<file path="src/rtl/uart_pkg.sv">
// Shared types and defaults for the UART receive path.
package uart_pkg;

    typedef enum logic [1:0] {
        IDLE  = 2'd0,
        START = 2'd1,
        DATA  = 2'd2,
        STOP  = 2'd3
    } rx_state_t;

    localparam int UART_OVERSAMPLE = 16;
    localparam int UART_DATA_BITS  = 8;

endpackage

</file>
<file path="src/rtl/uart_sync.sv">
// Two-flop synchronizer for the asynchronous serial line; resets to the idle (high) level.
module uart_sync (
    input  logic clk_in,
    input  logic rst_in,
    input  logic async_in,
    output logic sync_out
);

    logic meta;

    // Two-stage capture to settle metastability before the FSM sees the line.
    always_ff @(posedge clk_in) begin
        if (rst_in) begin
            meta     <= 1'b1;
            sync_out <= 1'b1;
        end else begin
            meta     <= async_in;
            sync_out <= meta;
        end
    end

endmodule

</file>
<file path="src/rtl/uart_rx_ctrl.sv">
// UART receiver: oversampled start/data/stop decoding with a one-entry output buffer.
// Optional macro UART_RX_MAJORITY_EN switches bit decisions to a 3-sample majority vote
// around the bit center; the default build uses a single center sample.
module uart_rx_ctrl
    import uart_pkg::*;
#(
    parameter int OVERSAMPLE = UART_OVERSAMPLE,
    parameter int DATA_BITS  = UART_DATA_BITS
) (
    input  logic                 clk_in,
    input  logic                 rst_in,
    input  logic                 sample_tick_in,
    input  logic                 rx_in,
    output logic [DATA_BITS-1:0] data_out,
    output logic                 valid_out,
    input  logic                 ready_in,
    output logic                 frame_err_out,
    output logic                 overrun_err_out,
    output logic                 busy_out
);

    localparam int CNT_W = $clog2(OVERSAMPLE);
    localparam int BIT_W = $clog2(DATA_BITS + 1);

    logic                 rxs;
    rx_state_t            state, state_nx;
    logic [CNT_W-1:0]     cnt, cnt_nx;
    logic [BIT_W-1:0]     bit_cnt, bit_nx;
    logic [DATA_BITS-1:0] shreg, sh_nx;
    logic                 armed, armed_nx;
    logic                 byte_done, frame_bad;
    logic                 dec_hit, last_hit, bit_val;

    uart_sync u_sync (
        .clk_in   (clk_in),
        .rst_in   (rst_in),
        .async_in (rx_in),
        .sync_out (rxs)
    );

    assign last_hit = (cnt == CNT_W'(OVERSAMPLE - 1));
    assign busy_out = (state != IDLE);

`ifdef UART_RX_MAJORITY_EN
    logic [1:0] vote;

    // Capture the two samples preceding the decision tick for the vote.
    always_ff @(posedge clk_in) begin
        if (rst_in) begin
            vote <= 2'b00;
        end else if (sample_tick_in) begin
            if (cnt == CNT_W'(OVERSAMPLE/2 - 1)) vote[0] <= rxs;
            if (cnt == CNT_W'(OVERSAMPLE/2))     vote[1] <= rxs;
        end
    end

    assign dec_hit = (cnt == CNT_W'(OVERSAMPLE/2 + 1));
    assign bit_val = (vote[0] & vote[1]) | (vote[0] & rxs) | (vote[1] & rxs);
`else
    assign dec_hit = (cnt == CNT_W'(OVERSAMPLE/2));
    assign bit_val = rxs;
`endif

    // Next-state logic: everything advances only on sample ticks.
    always_comb begin
        state_nx  = state;
        cnt_nx    = cnt;
        bit_nx    = bit_cnt;
        sh_nx     = shreg;
        armed_nx  = armed;
        byte_done = 1'b0;
        frame_bad = 1'b0;
        if (sample_tick_in) begin
            if (rxs) armed_nx = 1'b1;
            case (state)
                IDLE: begin
                    cnt_nx = '0;
                    if (!rxs && armed) state_nx = START;
                end
                START: begin
                    cnt_nx = cnt + 1'b1;
                    if (dec_hit && bit_val) begin
                        // Line went back high: glitch, not a start bit.
                        state_nx = IDLE;
                        cnt_nx   = '0;
                    end else if (last_hit) begin
                        cnt_nx   = '0;
                        bit_nx   = '0;
                        state_nx = DATA;
                    end
                end
                DATA: begin
                    cnt_nx = cnt + 1'b1;
                    if (dec_hit) sh_nx = {bit_val, shreg[DATA_BITS-1:1]};
                    if (last_hit) begin
                        cnt_nx = '0;
                        if (bit_cnt == BIT_W'(DATA_BITS - 1)) begin
                            bit_nx   = '0;
                            state_nx = STOP;
                        end else begin
                            bit_nx = bit_cnt + 1'b1;
                        end
                    end
                end
                STOP: begin
                    cnt_nx = cnt + 1'b1;
                    if (dec_hit) begin
                        // Return early so the next start edge is not missed.
                        state_nx = IDLE;
                        cnt_nx   = '0;
                        if (bit_val) begin
                            byte_done = 1'b1;
                        end else begin
                            // Disarm so a stuck-low line cannot start a new frame.
                            frame_bad = 1'b1;
                            armed_nx  = 1'b0;
                        end
                    end
                end
                default: state_nx = IDLE;
            endcase
        end
    end

    // Receiver state registers.
    always_ff @(posedge clk_in) begin
        if (rst_in) begin
            state   <= IDLE;
            cnt     <= '0;
            bit_cnt <= '0;
            shreg   <= '0;
            armed   <= 1'b0;
        end else begin
            state   <= state_nx;
            cnt     <= cnt_nx;
            bit_cnt <= bit_nx;
            shreg   <= sh_nx;
            armed   <= armed_nx;
        end
    end

    // Output buffer, handshake and registered error pulses, evaluated every cycle.
    always_ff @(posedge clk_in) begin
        if (rst_in) begin
            data_out        <= '0;
            valid_out       <= 1'b0;
            frame_err_out   <= 1'b0;
            overrun_err_out <= 1'b0;
        end else begin
            frame_err_out   <= frame_bad;
            overrun_err_out <= 1'b0;
            if (byte_done && (!valid_out || ready_in)) begin
                data_out  <= shreg;
                valid_out <= 1'b1;
            end else begin
                if (byte_done)              overrun_err_out <= 1'b1;
                if (valid_out && ready_in) valid_out       <= 1'b0;
            end
        end
    end

endmodule

</file>
<file path="config.mk">
export PLATFORM = ihp-sg13g2
export DESIGN_NAME = uart_rx_ctrl
export DESIGN_NICKNAME = d
export VERILOG_FILES = /design/src/rtl/uart_pkg.sv /design/src/rtl/uart_sync.sv /design/src/rtl/uart_rx_ctrl.sv
export SDC_FILE = /design/constraint.sdc
export NUM_CORES = 1
export LEC_CHECK = 0
export BUFFER_PORTS_ARGS = -buffer_cell sg13g2_buf_2
export CAP_MARGIN = 20
export CORE_AREA = 35 35 109 112
export CTS_BUF_LIST = sg13g2_buf_2 sg13g2_buf_4 sg13g2_buf_8
export CTS_CLUSTER_SIZE = 4
export DETAILED_ROUTE_END_ITERATION = 8
export DIE_AREA = 0 0 144 147
export PLACE_DENSITY = 0.74
export SYNTH_ARGS = -nofsm -noshare
export SYNTH_HDL_FRONTEND = slang
export SYNTH_SLANG_ARGS = --single-unit
</file>
<file path="constraint.sdc">
create_clock -name clk_in -period 1.1 [get_ports clk_in]
set_input_delay 0.165 -clock clk_in [delete_from_list [all_inputs] [get_ports clk_in]]
set_output_delay 0.165 -clock clk_in [all_outputs]
set_load 0.05 [all_outputs]
</file>
==> results of run 1 <==
## cells in the final DEF (no fill, tap or decap), drive strengths merged
cell type,n
a21oi,13
a22oi,6
and2,11
and3,4
and4,1
buf,44
dfrbpq,32
inv,5
mux2,10
nand2,14
nand2b,13
nand3,2
nand3b,1
nand4,1
nor2,15
nor2b,4
nor3,4
o21ai,8
or2,2
tiehi,32
xor2,3
## metal layers
| layer | part of all wire | vias up | routed length, um | track usage |
|---|---|---|---|---|
| Metal1 | - | 659 | - | - |
| Metal2 | 0.54 | 466 | 2330 | 0.0715 |
| Metal3 | 0.43 | 39 | 1860 | 0.0462 |
| Metal4 | 0.030 | 0 | 130 | 0 |
| Metal5 | 0 | - | 0 | 0 |
## where the power goes
| part | switching, uW | total [uW] | internal, uW |
|---|---|---|---|
| Combinational | 44.2 | 66.7 | 22.4 |
| Sequential | 3.61 | 1580 | 1580 |
| Clock | 247 | 545 | 298 |
## worst max-delay path, cell delays in order, from the launching register on
cell	delay, ns
dfrbpq_2	0.19
nor2b_2	0.15
nand4_1	0.14
nand2b_1	0.13
buf_8	0.10
mux2_1	0.14
and2_1	0.08
## through the flow
stage | setup TNS, ns | instance area [um2] | worst slack (ns)
2_1_floorplan | 0 | 3020 | 0.0368
3_3_place_gp | 0 | 3230 | 0.0337
3_5_place_dp | 0 | 3230 | 0.00171
4_1_cts | 0 | 3360 | 0.00796
5_1_grt | -0.0968 | 3420 | -0.0188
6_report | 0 | 3420 | 0.0473
## registers in the layout, summed over array words and instances, names as in the netlist
signal           flops
valid_out            1
u_sync.meta          1
overrun_err_out      1
cnt                  4
shreg                8
bit_cnt              4
u_sync.sync_out      1
frame_err_out        1
armed                1
data_out             8
state                2
## how the worst max path moves through the flow
stage	depth (start not counted)	endpoint	from	slack [ns]
floorplan	7	data_out[0]$_SDFFE_PP0P_	state[1]$_SDFFE_PP0P_	0.04
global placement	6	shreg[1]$_SDFFE_PP0P_	cnt[0]$_SDFFE_PP0P_	0.03
detailed placement	6	shreg[6]$_SDFFE_PP0P_	cnt[0]$_SDFFE_PP0P_	0.002
CTS	6	shreg[6]$_SDFFE_PP0P_	cnt[0]$_SDFFE_PP0P_	0.008
global route	6	data_out[4]$_SDFFE_PP0P_	cnt[3]$_SDFFE_PP0P_	-0.02
finish	6	data_out[5]$_SDFFE_PP0P_	cnt[3]$_SDFFE_PP0P_	0.05
## synthesized netlist by cell type (all sizes together), types with 2 or more instances
cell type   n
mux2       10
xor2        3
a21oi      13
nor2b       4
nand3       2
inv         5
nor3        4
buf         7
dfrbpq     32
o21ai       8
and2       11
nand2b     13
nand2      14
nor2       15
and3        4
a22oi       6
or2         2
## timing repair
item / in CTS / in global routing
gates resized for setup: 0 / 11
setup buffers: 0 / 2
endpoints found under the setup margin: 2 / 19
pin swaps: 1 / 3
hold buffers: 0 / 0
## logic make-up (layout without fill, tap and decap cells)
family / Yosys count / count (layout) / share of synthesized area
buf+inv: 12 / 49 / 0.0370
other cells: 1 / 32 / 0.00260
simple gates: 72 / 72 / 0.228
xor+xnor: 3 / 3 / 0.0156
compound gates: 27 / 27 / 0.0914
flops: 32 / 32 / 0.561
mux: 10 / 10 / 0.0649
## cell type report
| class | count | share of cell area |
|---|---|---|
| Inverter | 5 | 0.00796 |
| Timing Repair Buffer | 35 | 0.0960 |
| Multi-Input combinational cell | 112 | 0.331 |
| Clock buffer | 9 | 0.0382 |
| Tie cell | 32 | 0.0679 |
| Sequential cell | 32 | 0.459 |
==> flow_summary.ini, run 1 <==
[sta]
setup_viol = 0
worst_slew_pin_slew_ns = 0.185
hold_viol = 0
finalClockSkew_ns = 0.00419
holdWs_ns = 0.116
drv_slew = 0
slew_headroom = 0.926
min_period_ns = 1.05
finalCritPeriodShare = 0.957
drv_fanout = 0
rsz0062_at_grt = true
fmax_mhz = 950

[critical_path]
worstSetupPathType = reg2reg
rr_worst_depth = 6
r2r_slack_ns = 0.05
r2r_start = cnt[3]$_SDFFE_PP0P_
end_kind = register
critPathLaunchType = register
cp.required_ns = 1.20
critPathMaxFanout = 8
r2r-end = data_out[5]$_SDFFE_PP0P_
cp_data_arrival_time_ns = 1.15

[run_status]
status = finished clean

[logic_synthesis]
yosys_register_bits = 32
yosys.area.top_type = dfrbpq_1
syn_inst = 157
synth_warnings = 1
synthTopCellsByArea = dfrbpq_1 56%, mux2_1 6.5%, a21oi_1 4.2%, nand2b_1 4.2%, nor2_1 3.9%
postSynthAreaPerCell_um2 = 17.8
yosysUniqueCellTypes = 26
mappedNetlistArea_mm2 = 0.00280
synth_top_area_share = 0.561
synth_flop_cell = dfrbpq_1
ys_seq_area_frac = 0.561

[cts]
clk_pin_slew_ns = 0.04
clock_latency_ns = 0.22
clockRootBuffer = buf_4
numCtsBuffers = 9
clock-sinks = 32
tritoncts = built
clk_path_buf_depth = 2
h-tree-depth = 3

[floorplanning]
core_area_mm2 = 0.00531
die_y_um = 147
fp.dieW_um = 144
tapCellCount = 0
die_area_mm2 = 0.0212
rows = 19
initial_core_util = 0.527
io_pins = 17

[min_path]
holdPathEnd = u_sync.meta$_SDFF_PP1_
whs_path_depth = 2
min_path_type = in2reg
holdCritStartpoint = rx_in

[global_route]
overflow = 0
grt_pass1_vias = 1183
grt_pass1_wl_um = 6980
grt_usage = 0.0287
grt_max_degree = 9
antenna_found_initial = 0

[place]
place_congestion = 0.494
hpwl_um = 3490
io_buffers = 16
placed_cells = 214

[layout]
antennaDiodeCount = 0
nNetsFinal = 232
area_delta_synth_final_pct = 22.3
final_cells = 225
multiInputGateArea_mm2 = 0.00113
layout-drive-gt1-share = 0.173
area.sequential_mm2 = 0.00157
utilization = 0.644
fill_cells = 273

[pwr]
design_power_total_uw = 2190
p_leak_uw = 0.135
power-per-cell-area_mw_per_mm2 = 641
ir_drop_mv = 11.9

[detailed_routing]
wire_per_inst_um = 19.2
via_count = 1164
dr.pass1.iters = 4
drc = 0
ant_nets = 0
drt-total-wl_um = 4320
avgViaCountPerCell = 5.17
drtIter0Drc = 99

[flow_run]
cap_violations = 0
Note: power is estimated with default switching activity, not from simulation.
==> run 2: changes to the inputs <==
- CORE_AREA: 35 35 109 112 -> 35 35 107 110
- DIE_AREA: 0 0 144 147 -> 0 0 142 145
- PLACE_DENSITY: 0.74 -> 0.77
- SYNTH_HIERARCHICAL: unset -> 1
- clock period: 1.1 -> 1.15 ns (I/O delays scaled with it)
==> run 2 against run 1 <==
First-iteration DRC count fell by 10%. Clock skew about the same. Worst setup slack better by 0.042 ns. Maximum frequency is 0.76% lower. Largest power group unchanged. Register-to-register slack gained 0.04 ns. Design area increased by 1.9%.
==> flow_summary.ini, run 2 <==
[run_status]
status = finished clean

[critical_path]
cp_data_arrival_time_ns = 1.15
critPathMaxFanout = 8
r2r-end = data_out[0]$_SDFFE_PP0P_
rr_worst_depth = 5
critPathLaunchType = register
r2r_start = state[0]$_SDFFE_PP0P_
worstSetupPathType = reg2reg
cp.required_ns = 1.24
end_kind = register
r2r_slack_ns = 0.09
crit_start = state[0]$_SDFFE_PP0P_

[floorplanning]
die_y_um = 145
initial_core_util = 0.572
core_area_mm2 = 0.00514
die_area_mm2 = 0.0206
io_pins = 17
rows = 19
fp.dieW_um = 142
tapCellCount = 0

[sta]
drv_slew = 0
setup_viol = 0
worst_slew_pin_slew_ns = 0.194
slew_headroom = 0.923
drv_fanout = 0
finalCritPeriodShare = 0.922
tns_ns = 0
finalClockSkew_ns = 0.00385
rsz0062_at_grt = false
hold_viol = 0
min_period_ns = 1.06
fmax_mhz = 943

[logic_synthesis]
mappedNetlistArea_mm2 = 0.00294
yosys_register_bits = 32
synth_top_area_share = 0.534
synthTopCellsByArea = dfrbpq_1 53%, a21oi_1 7.1%, nand2b_1 5.9%, nand2_1 4.9%, o21ai_1 2.8%
postSynthAreaPerCell_um2 = 16.6
synth_flop_cell = dfrbpq_1
ys_seq_area_frac = 0.534
synth_warnings = 4
yosys.area.top_type = dfrbpq_1
syn_inst = 177
synth.most_common_cell = dfrbpq_1
synth_common_cells = 32 x dfrbpq_1, 23 x a21oi_1, 20 x nand2_1
yosysUniqueCellTypes = 30

[layout]
fill_cells = 276
area.sequential_mm2 = 0.00157
fin_area_mm2 = 0.00349
multiInputGateArea_mm2 = 0.00122
antennaDiodeCount = 0
layout_common_cells = 32 x tiehi, 31 x dfrbpq_1, 23 x a21oi_1, 20 x nand2_1, 19 x nand2b_1
nNetsFinal = 251
layout-drive-gt1-share = 0.139
layout_commonest_cell = tiehi
reg_top3 = data_out (8), shreg (8)
area_delta_synth_final_pct = 18.7
utilization = 0.679

[place]
io_buffers = 16
place_area_mm2 = 0.00334
hpwl_um = 3980
place_congestion = 0.517

[detailed_routing]
via_count = 1406
drc = 0
avgViaCountPerCell = 5.76
drtIter0Drc = 89
wire_per_inst_um = 20.9
dr.pass1.iters = 4
drt-total-wl_um = 5090
wl_metal2_um = 2550
ant_nets = 0
wl_metal3_um = 2310
routed-wl-metal4_um = 200

[cts]
clockRootBuffer = buf_4
clk_path_buf_depth = 2
numCtsBuffers = 9
h-tree-depth = 3
clk_pin_slew_ns = 0.04
clock_latency_ns = 0.22
clock-sinks = 32
tritoncts = built

[min_path]
min_path_type = in2reg
whs_path_depth = 2
holdPathEnd = u_sync/meta$_SDFF_PP1_
holdCritStartpoint = rx_in

[global_route]
antenna_found_initial = 0
grt_pass1_wl_um = 8160
grt_usage = 0.0352
overflow = 0
grt_max_degree = 9
grt_pass1_vias = 1351

[pwr]
design_power_total_uw = 2090
p_leak_uw = 0.113
power-per-cell-area_mw_per_mm2 = 601
ir_drop_mv = 4.49

[flow_run]
cap_violations = 0
[run 2: cell count changes after synthesis, sizes merged, moves of 7 or more]
cell and delta:
mux2 -10, nor4 +9, nand2b +7, a21oi +10, nor2 -8, nand2 +8, and2 -7
[run 2: what timing repair did]
item / 4_1_cts / 5_1_grt
hold buffers: 0 / 0
setup buffers: 0 / 1
endpoints found under the setup margin: 0 / 5
resized for setup: 0 / 4
[run 2: cell type report]
cell class	count	area share
Inverter	7	0.0109
Timing Repair Buffer	36	0.0859
Tie cell	32	0.0666
Sequential cell	32	0.450
Clock buffer	9	0.0375
Multi-Input combinational cell	128	0.349
[run 2: worst max-delay path, stage by stage (launching register included)]
cell	delay, ns
dfrbpq_1	0.23
nand4_1	0.16
nor4_2	0.23
buf_4	0.17
nand2b_1	0.08
a21oi_1	0.07
[run 2: per-layer routing]
metal,part of all wire,vias to the layer above,global-route usage
Metal1,-,744,-
Metal2,0.50,604,0.0829
Metal3,0.45,55,0.0598
Metal4,0.039,3,0
Metal5,0.0067,-,0
[run 2: where the power goes]
| group | internal, uW | switching [uW] | total, uW |
|---|---|---|---|
| Sequential | 1510 | 3.70 | 1510 |
| Combinational | 17.3 | 41.5 | 58.8 |
| Clock | 285 | 239 | 525 |
| Total | 1810 | 285 | 2090 |
[run 2: cells by family after synthesis]
logic type,after synthesis,synth area share
other cells,2,0.00494
flops,32,0.534
buf+inv,15,0.0476
simple gates,89,0.285
compound gates,39,0.128
[run 2: per-stage QoR]
| step | worst slack, ns | std cells | hold slack, ns |
|---|---|---|---|
| finish | 0.0893 | 244 | 0.126 |
| global route | 0.0136 | 244 | 0.109 |
| CTS | 0.0512 | 243 | 0.115 |
| detailed placement | 0.0694 | 234 | 0.278 |
| global placement | 0.140 | 234 | 0.274 |
| floorplan | 0.0585 | 207 | 0.263 |
[run 2: worst max path at each step]
stage,slack [ns],to,cells after the start
2_1_floorplan,0.06,state[0]$_SDFFE_PP0P_,5
3_3_place_gp,0.14,data_out[6]$_SDFFE_PP0P_,5
3_5_place_dp,0.07,data_out[0]$_SDFFE_PP0P_,5
4_1_cts,0.05,data_out[0]$_SDFFE_PP0P_,5
5_1_grt,0.01,data_out[0]$_SDFFE_PP0P_,5
6_report,0.09,data_out[0]$_SDFFE_PP0P_,5
